===== config.mk =====
export PLATFORM = asap7
export DESIGN_NAME = seq_divider
export DESIGN_NICKNAME = d
export VERILOG_FILES = /design/src/rtl/arith_pkg.sv /design/src/rtl/sub_stage.sv /design/src/rtl/seq_divider.sv
export SDC_FILE = /design/constraint.sdc
export NUM_CORES = 1
export LEC_CHECK = 0
export BUFFER_PORTS_ARGS = -buffer_cell BUFx2_ASAP7_75t_R
export CAP_MARGIN = 20
export CORE_MARGIN = 0.5
export CORE_UTILIZATION = 44
export CORNER = WC
export CTS_CLUSTER_SIZE = 10
export DETAILED_ROUTE_END_ITERATION = 7
export PLACE_DENSITY_LB_ADDON = 0.08
export RECOVER_POWER = 100
export SETUP_SLACK_MARGIN = 50.0
export SLEW_MARGIN = 20
export SYNTH_ARGS = -nofsm -noshare
export SYNTH_HDL_FRONTEND = slang
export SYNTH_SLANG_ARGS = --single-unit

===== constraint.sdc =====
# times in ps, capacitances in fF
create_clock -name clk -period 990 [get_ports clk]
set_clock_uncertainty 20 [all_clocks]
set_input_delay 49.5 -clock clk [delete_from_list [all_inputs] [get_ports clk]]
set_output_delay 49.5 -clock clk [all_outputs]
set_load 2 [all_outputs]

===== src/rtl/arith_pkg.sv =====
// ---------------------------------------------------------------------------
// arith_pkg
// Shared definitions for the arithmetic block: the sequential divider FSM
// state encoding and the default datapath width.
// ---------------------------------------------------------------------------
package arith_pkg;

   localparam int DEFAULT_WIDTH = 8;

   typedef enum logic [1:0] {
      IDLE = 2'd0,
      RUN  = 2'd1,
      DONE = 2'd2
   } state_t;

endpackage : arith_pkg


===== src/rtl/sub_stage.sv =====
// ---------------------------------------------------------------------------
// sub_stage
// Combinational N-bit ripple-borrow subtractor: diff = a - b.
// Built from full-subtractor bit cells chained through the borrow, the
// mirror image of the ripple-carry adder cell.
//
// Ports:
//   a    in  N  minuend
//   b    in  N  subtrahend
//   diff out N  a - b (modulo 2^N)
//   bout out 1  final borrow; 1 when a < b
// ---------------------------------------------------------------------------
module sub_stage #(
   parameter int N = 9
) (
   input  logic [N-1:0] a,
   input  logic [N-1:0] b,
   output logic [N-1:0] diff,
   output logic         bout
);

   logic [N:0] borrow;

   assign borrow[0] = 1'b0;

   for (genvar i = 0; i < N; i++) begin : g_cell
      assign diff[i]     = a[i] ^ b[i] ^ borrow[i];
      assign borrow[i+1] = (~a[i] & b[i]) | (borrow[i] & ~(a[i] ^ b[i]));
   end

   assign bout = borrow[N];

endmodule : sub_stage


===== src/rtl/seq_divider.sv =====
// ---------------------------------------------------------------------------
// seq_divider
// Multi-cycle unsigned restoring divider. One trial subtraction per clock;
// WIDTH iterations after an accepted start the results are presented with a
// one-cycle done pulse. A zero divisor skips iteration and reports
// quotient = all ones, remainder = dividend, div_by_zero = 1.
//
// Ports:
//   clk         in  1      rising-edge clock
//   rst         in  1      synchronous active-high reset
//   start       in  1      request, honoured only when busy = 0
//   dividend    in  WIDTH  numerator, sampled with accepted start
//   divisor     in  WIDTH  denominator, sampled with accepted start
//   busy        out 1      high while iterating
//   done        out 1      one-cycle pulse, results valid
//   quotient    out WIDTH  result, held until the next done
//   remainder   out WIDTH  result, held until the next done
//   div_by_zero out 1      divisor was zero, held with results
// ---------------------------------------------------------------------------
module seq_divider
   import arith_pkg::*;
#(
   parameter int WIDTH = DEFAULT_WIDTH
) (
   input  logic             clk,
   input  logic             rst,
   input  logic             start,
   input  logic [WIDTH-1:0] dividend,
   input  logic [WIDTH-1:0] divisor,
   output logic             busy,
   output logic             done,
   output logic [WIDTH-1:0] quotient,
   output logic [WIDTH-1:0] remainder,
   output logic             div_by_zero
);

   localparam int CW = $clog2(WIDTH + 1);

   state_t           state, state_next;
   logic [CW-1:0]    count;
   logic [WIDTH-1:0] rem, quo, d;

   logic             accept;
   logic             last_iter;
   logic [WIDTH:0]   rem_sh;
   logic [WIDTH:0]   trial;
   logic             borrow;
   logic [WIDTH-1:0] rem_next, quo_next;
   logic             unused_trial_msb;

   // Start is honoured in IDLE and in DONE (back-to-back), never in RUN.
   assign accept    = start && (state != RUN);
   assign last_iter = (count == CW'(1));

   // Shifted partial remainder keeps the bit that falls out of rem, so the
   // trial subtraction is WIDTH+1 bits wide and can never overflow.
   assign rem_sh = {rem, quo[WIDTH-1]};

   sub_stage #(.N(WIDTH + 1)) u_sub (
      .a    (rem_sh),
      .b    ({1'b0, d}),
      .diff (trial),
      .bout (borrow)
   );

   // With no borrow the difference is < d, so its MSB is always zero.
   assign unused_trial_msb = trial[WIDTH];

   assign rem_next = borrow ? rem_sh[WIDTH-1:0] : trial[WIDTH-1:0];
   assign quo_next = {quo[WIDTH-2:0], ~borrow};

   // Outputs decode directly from the state register: no input-to-output path.
   assign busy = (state == RUN);
   assign done = (state == DONE);

   // NOTE: sequential state uses non-blocking assignments so every flop
   // samples the pre-edge values regardless of statement order.
   always_ff @(posedge clk) begin
      if (rst) state <= IDLE;
      else     state <= state_next;
   end

   // NOTE: next state is defaulted before the case so no path leaves it
   // unassigned, which would otherwise infer a latch.
   always_comb begin
      state_next = state;
      unique case (state)
         IDLE, DONE: begin
            if (accept) state_next = (divisor == '0) ? DONE : RUN;
            else        state_next = IDLE;
         end
         RUN: begin
            if (last_iter) state_next = DONE;
         end
         default: state_next = IDLE;
      endcase
   end

   always_ff @(posedge clk) begin
      if (rst) begin
         count       <= '0;
         rem         <= '0;
         quo         <= '0;
         d           <= '0;
         quotient    <= '0;
         remainder   <= '0;
         div_by_zero <= 1'b0;
      end else begin
         if (accept) begin
            if (divisor == '0) begin
               // Shortcut straight to DONE with the defined zero-divisor result.
               quotient    <= '1;
               remainder   <= dividend;
               div_by_zero <= 1'b1;
            end else begin
               rem   <= '0;
               quo   <= dividend;
               d     <= divisor;
               count <= CW'(WIDTH);
            end
         end else if (state == RUN) begin
            rem   <= rem_next;
            quo   <= quo_next;
            count <= count - CW'(1);
            if (last_iter) begin
               // Results change only on entry to DONE, so they stay stable
               // through the following operation's RUN cycles.
               quotient    <= quo_next;
               remainder   <= rem_next;
               div_by_zero <= 1'b0;
            end
         end
      end
   end

endmodule : seq_divider


==> impl_metrics.toml, run 1 <==
[synth]
synth_flop_cell = "DFFHQNx1"
synth_common_cells = "52 x INVx1, 47 x DFFHQNx1, 26 x BUFx2"
ys.warnings.count = 1
syn_inst = 300
avgSynthCellArea_um2 = 0.121
synth_seq_cells = 47
syn_nets = 326
synth_top_area_frac = 0.378
yosysMostFrequentCell = "INVx1"
synth_area_leaders = "DFFHQNx1 38%, OA211x2 8.1%, INVx1 6.3%"
async_reset_ff_frac = 0
yosysTopAreaCell = "DFFHQNx1"
yosysSeqAreaShare = 0.378
yosysUniqueCellTypes = 26
synth_area_um2 = 36.2

[die]
dieArea_um2 = 101
io_pins = 38
start_util = 0.451
core_area_um2 = 80.4
die_h_um = 10.1
die_w_um = 10.1
rows = 33

[global_route]
grt_max_degree = 30
grt_pass1_wl_um = 1050
grt_pass1_vias = 2186
track_usage = 0.0829
overflow = 0

[setup_path]
required_ps = 1056
path_cells = "AND2x2, FAx1, INVx1, FAx1, INVx1, FAx1, INVx1, FAx1, INVx1, FAx1, INVx1, FAx1, FAx1, NAND2x1, NOR2x1, OA21x2, OR3x1, OA211x2"
path_class = "reg2reg"
arrival_ps = 933
cpPeakStageDelay_ps = 109
cp_common_cell = "FAx1"
worstRegToRegCells = 18
start_kind = "register"
crit_slowest_cell = "DFFHQNx1"
crit_fanout = 14
worst-path-buf-inv = 5
cp.depth = 18
setup.worst_path.end_class = "register"
cpLargestDelayFamily = "adder cells"

[power_and_ir_drop]
powerDensity_nw_per_um2 = 2910
peakVddDrop_v = 0.000749
power.leakage_nw = 476
power.total_mw = 0.114

[clock_tree]
tritoncts = "built"
clock-sinks = 47
htree_levels = 2
cts-root-buf = "BUFx2"
insertion_delay_ps = 86
cts_buffers = 5
cts.path.max_buffers = 2
cts_setup_buffers = 0
cts.clk_slew.worst_paths_ps = 73

[timing]
worst_pin_slew_ps = 238
final.min_clock_period_ps = 867
slew_viol_final = 0
final_hold_viol_count = 0
relSlewSlack = 0.258
fin_crit_sh = 0.875
finalSetupViolCount = 0
rsz0062_at_grt = "false"
fmax_mhz = 1150
tns_ps = 0

[final_layout]
stdcell_area_um2 = 39.2
num-nets-final = 341
syn2layout_area_growth_pct = 8.33
antennaDiodeCount = 0
stdcell_count = 382
fill_cells = 452
drive_gt1_frac = 0.361

[placement]
globalplace.congestion = 0.500
dp.cells = 365
dpl-instance-area_um2 = 37.6
dp_hpwl_um = 447
port_buffers = 37

[outcome]
status = "complete, no violations"

[routing]
via_per_inst = 6.30
drt_iter0_drc = 86
finalWirelength_um = 647
wl_per_cell_um = 1.69
ant_nets = 0
dr.pass1.iters = 3
drc = 0
vias = 2405

[hold_path]
holdPathStages = 2
hp-class = "in2reg"

[flow_run]
maxCapViolCount = 0
per-layer routing:
metal | routed length, µm | track usage
M6 | 0 | 0
M3 | 298 | 0.153
M4 | 41 | 0.0224
M5 | 16 | 0.0198
M2 | 291 | 0.210
M7 | 0 | 0
worst register-to-register path, stage by stage, from the launching register on:
cell	delay [ps]
DFFHQNx1	109
AND2x2	47
FAx1	30
INVx1	28
FAx1	34
INVx1	28
FAx1	33
INVx1	28
FAx1	34
INVx1	28
FAx1	34
INVx1	28
FAx1	45
FAx1	56
NAND2x1	101
NOR2x1	40
OA21x2	48
OR3x1	43
OA211x2	53
final cells by class:
cell class,instances,area [µm²],share of cell area
well taps,66,1.92,0.0491
clock inverters,2,0.146,0.00372
inverters,53,2.32,0.0591
repair buffers,47,3.43,0.0873
clock buffers,6,0.802,0.0204
flip-flops and latches,47,13.7,0.349
multi-input cells,161,16.9,0.431
cells by family (layout without fill, tap and decap cells):
logic type	after synthesis	count (layout)	share of synthesized area
compound gates	75	75	0.232
flops	47	47	0.378
fa+ha+maj	7	7	0.0395
simple gates	78	78	0.191
xor+xnor	1	1	0.00443
buf+inv	92	108	0.155
per-stage QoR:
stage / hold slack (ps) / setup WS, ps / utilization
2_1_floorplan: 44.3 / 151 / -
3_3_place_gp: 79.5 / 132 / 0.469
3_5_place_dp: 78.9 / 128 / 0.469
4_1_cts: 5.87 / 113 / 0.488
5_1_grt: 2.96 / 82.9 / 0.488
6_report: 7.00 / 123 / 0.488
flip-flops by register name, summed over array words and instances, names as in the netlist:
name / cells
quo: 8
rem: 8
div_by_zero: 1
state: 2
d: 8
remainder: 8
count: 4
quotient: 8
layout by cell type, fill, tap and decap left out, drive strengths merged:
master	count
AND2	22
AND3	9
AND4	2
AO21	21
AO221	9
AO32	1
AOI21	4
AOI211	1
BUF	53
DFFHQN	47
FA	7
INV	55
NAND2	10
NOR2	17
OA21	10
OA211	25
OA22	1
OAI21	1
OAI22	2
OR3	15
OR4	1
OR5	2
XNOR2	1
worst paths after layout:
kind,startpoint,endpoint,slack (ps)
worst max-delay path,quo[7],remainder[5],123
worst max register to register,quo[7],remainder[5],123
worst min register to register,quo[7],quo[7],79
worst min-delay path,rst,remainder[7],7
where the power goes:
part,leakage (nW),total [mW],internal [mW],switching [mW]
clock,16.7,0.0276,0.0128,0.0148
combinational,334,0.0336,0.0168,0.0164
sequential,125,0.0531,0.0497,0.00328
total,476,0.114,0.0793,0.0345
repair_timing:
action	4_1_cts	5_1_grt
hold buffers	9	0
hold endpoints to repair	10	0
gates resized for setup	0	0
endpoints found under the setup margin	0	0
Note: power is estimated with default switching activity, not from simulation.
==> run 2: changes to the inputs <==
Settings changed: CORE_ASPECT_RATIO set to 0.9, CORE_MARGIN 0.5 to 1.2.
==> impl_metrics.toml, run 2 (synthesis gave the netlist of run 1 again) <==
[clock_tree]
insertion_delay_ps = 86
tritoncts = "built"
holdBufCountCts = 8
clock-sinks = 47
htree_levels = 2
cts-root-buf = "BUFx2"
cts.clk_slew.worst_paths_ps = 69
cts_buffers = 5
cts_resized = 0
cts_setup_buffers = 0
cts.path.max_buffers = 2

[placement]
port_buffers = 37
dp_hpwl_um = 491
globalplace.congestion = 0.536
place_ws_ps = 134

[global_route]
grt_pass1_vias = 2252
overflow = 0
grt_max_degree = 23
track_usage = 0.0638
grt_pass1_wl_um = 1080

[flow_run]
maxCapViolCount = 0

[die]
die_h_um = 11.0
rows = 31
io_pins = 38
core_area_um2 = 79.5
start_util = 0.455
dieArea_um2 = 132
die_w_um = 12.0

[setup_path]
crit_fanout = 14
required_ps = 1056
worstRegToRegCells = 18
arrival_ps = 926
start_kind = "register"
setup.worst_path.end_class = "register"
path_class = "reg2reg"

[final_layout]
num-nets-final = 341
fin_util = 0.492
final_cell_mix = "53 x INVx1, 52 x BUFx2, 47 x DFFHQNx1"
syn2layout_area_growth_pct = 8.01
antennaDiodeCount = 0
drive_gt1_frac = 0.361
layout_commonest_cell = "INVx1"

[routing]
drc = 0
vias = 2398
drt_iter0_drc = 97
wl_per_cell_um = 1.76
via_per_inst = 6.34
ant_nets = 0
finalWirelength_um = 667
dr.pass1.iters = 4

[hold_path]
hp-class = "in2reg"
holdPathStages = 2

[timing]
relSlewSlack = 0.277
slew_viol_final = 0
final.min_clock_period_ps = 861
final_hold_viol_count = 0
finalSetupViolCount = 0
fin_crit_sh = 0.869
fmax_mhz = 1160
worst_pin_slew_ps = 231
tns_ps = 0
layout_setup_ws_ps = 129
rsz0062_at_grt = "false"

[power_and_ir_drop]
powerDensity_nw_per_um2 = 2920
peakVddDrop_v = 0.000703
power.leakage_nw = 476

[outcome]
status = "complete, no violations"
==> run 2: cell counts in the layout (fill, tap and decap cells not counted) <==
No cell type changed its count.
==> run 2: worst paths after layout <==
path / start / endpoint / slack (ps)
setup / recovery: quo[7] / remainder[6] / 129
hold / removal: rst / count[2] / 6
setup reg to reg: quo[7] / remainder[6] / 129
hold reg to reg: quo[7] / quo[7] / 75
==> run 2: report_power, final <==
part	internal, mW	leakage (nW)	switching [mW]
combinational	0.0168	334	0.0162
clock	0.0128	16.7	0.0148
sequential	0.0497	125	0.00331
==> run 2: final cells by class <==
class                      instances  area, µm²
inverter                          53       2.32
clock inverter                     2      0.146
clock buffer                       6      0.802
tap                               62       1.81
multi-input combinational        161       16.9
fill                             444       40.4
timing repair buffer              47       3.43
sequential                        47       13.7
==> run 2: through the flow <==
step	instance area, µm²	power [mW]	instances	hold slack, ps
floorplan	36.2	0.0863	300	44.3
global placement	37.5	0.0881	361	75.2
detailed placement	37.5	0.0881	361	77.6
CTS	39.1	0.115	377	2.83
global route	39.1	0.119	378	1.58
finish	39.1	0.114	378	5.55
==> run 2: routing by layer <==
metal / share of wire / GRT usage / routed length, µm
M3: 0.46 / 0.119 / 309
M2: 0.42 / 0.155 / 279
M6: 0 / 0 / 0
M7: 0 / 0 / 0
M4: 0.085 / 0.0196 / 57
M5: 0.031 / 0.0181 / 21
==> run 2: worst max-delay path: stages, from the launching register on <==
cell and delay, ps:
DFFHQNx1 105, AND2x2 45, FAx1 30, INVx1 29, FAx1 34, INVx1 28, FAx1 34, INVx1 28
FAx1 34, INVx1 28, FAx1 33, INVx1 28, FAx1 46, FAx1 58, NAND2x1 101, NOR2x1 38
OA21x2 45, OR3x1 43, OA211x2 53
==> run 3: changes to the inputs <==
Clock period 990 ps to 945 ps, I/O delays scaled along.
==> impl_metrics.toml, run 3 (synthesis gave the netlist of run 1 again) <==
[final_layout]
stdcell_area_um2 = 39.8
drive_gt1_frac = 0.380
layout_commonest_cell = "BUFx2"
final_cell_mix = "60 x BUFx2, 53 x INVx1, 47 x DFFHQNx1"
syn2layout_area_growth_pct = 9.78
fin_util = 0.500
num-nets-final = 349
antennaDiodeCount = 0
stdcell_count = 386

[timing]
final_hold_viol_count = 0
fin_worst_hold_slack_ps = 4.43
final.min_clock_period_ps = 830
fin_crit_sh = 0.879
tns_ps = 0
relSlewSlack = 0.282
slew_viol_final = 0
fmax_mhz = 1200
layout_setup_ws_ps = 115
worst_pin_slew_ps = 230
rsz0062_at_grt = "false"
finalSetupViolCount = 0

[hold_path]
hold_start = "rst"
hp-class = "in2reg"

[setup_path]
r2r_end = "remainder[6]"
start_kind = "register"
worst-path-buf-inv = 5
cpLargestDelayFamily = "adder cells"
arrival_ps = 895
rr_startpoint = "quo[7]"
ff2ff_setup_slack_ps = 115
crit_fanout = 14
path_class = "reg2reg"
cp.depth = 18
cpPeakStageDelay_ps = 104
path_cells = "AND2x2, FAx1, INVx1, FAx1, INVx1, FAx1, INVx1, FAx1, INVx1, FAx1, INVx1, FAx1, FAx1, NAND2x2, NOR2x1, OA21x2, OR3x1, OA211x2"
required_ps = 1009
endpoint = "remainder[6]"
critPathLaunch = "quo[7]"
crit_slowest_cell = "DFFHQNx1"
cp_common_cell = "FAx1"
setup.worst_path.end_class = "register"
worstRegToRegCells = 18

[clock_tree]
cts-root-buf = "BUFx2"
cts_setup_buffers = 0
htree_levels = 2
cts.path.max_buffers = 2
cts_buffers = 5
tritoncts = "built"
cts.clk_slew.worst_paths_ps = 67
insertion_delay_ps = 86
clock-sinks = 47

[placement]
dp.cells = 361
place_ws_ps = 86.2
port_buffers = 37
globalplace.congestion = 0.536
dp_hpwl_um = 495
dpl-instance-area_um2 = 37.5

[outcome]
status = "complete, no violations"

[power_and_ir_drop]
powerDensity_nw_per_um2 = 3030
power.total_mw = 0.120
power.leakage_nw = 484
peakVddDrop_v = 0.000892

[flow_run]
maxCapViolCount = 0

[global_route]
overflow = 0
grt_max_degree = 23
track_usage = 0.0643
grt_pass1_wl_um = 1080
grt_pass1_vias = 2254

[routing]
dr.pass1.iters = 4
drc = 0
drt_iter0_drc = 50
finalWirelength_um = 685
routed-wl-m4_um = 54
wl_m2_um = 294
vias = 2485
via_per_inst = 6.44
ant_nets = 0
m3_length_um = 314
wl_per_cell_um = 1.77

[die]
core_area_um2 = 79.5
die_h_um = 11.0
io_pins = 38
dieArea_um2 = 132
die_w_um = 12.0
start_util = 0.455
rows = 31
run 3: area by class of cell:
cell class                 count  area (µm²)
clock buffer                   6       0.802
clock inverter                 2       0.146
fill                         455        39.8
inverter                      53        2.32
multi-input combinational    161        17.0
sequential                    47        13.7
tap                           62        1.81
timing repair buffer          55        4.01
run 3: layer usage:
metal / global-route usage / part of all wire / vias up
M1: - / - / 999
M7: 0 / 0 / -
M4: 0.0205 / 0.079 / 28
M3: 0.117 / 0.46 / 122
M2: 0.158 / 0.43 / 1336
M6: 0 / 0 / 0
M5: 0.0196 / 0.031 / 0
run 3: worst min-delay path by stage:
stage / slack (ps) / endpoint / cells after the start
2_1_floorplan: 42 / quotient[6] / 2
3_3_place_gp: 75 / quo[7] / 1
4_1_cts: 0.6 / remainder[7] / 4
3_5_place_dp: 78 / quo[7] / 1
6_report: 4 / count[2] / 2
5_1_grt: 0.8 / remainder[0] / 3
run 3: power by group:
part           internal (mW)  total [mW]  switching [mW]  leakage (nW)
clock network         0.0134      0.0287          0.0153          16.7
logic                 0.0181      0.0359          0.0175           343
registers             0.0520      0.0557         0.00354           125
run 3: timing repair:
item / in CTS / in global routing
endpoints found under the setup margin: 0 / 13
resized for setup: 0 / 1
hold buffers: 8 / 9
hold endpoints to repair: 8 / 10
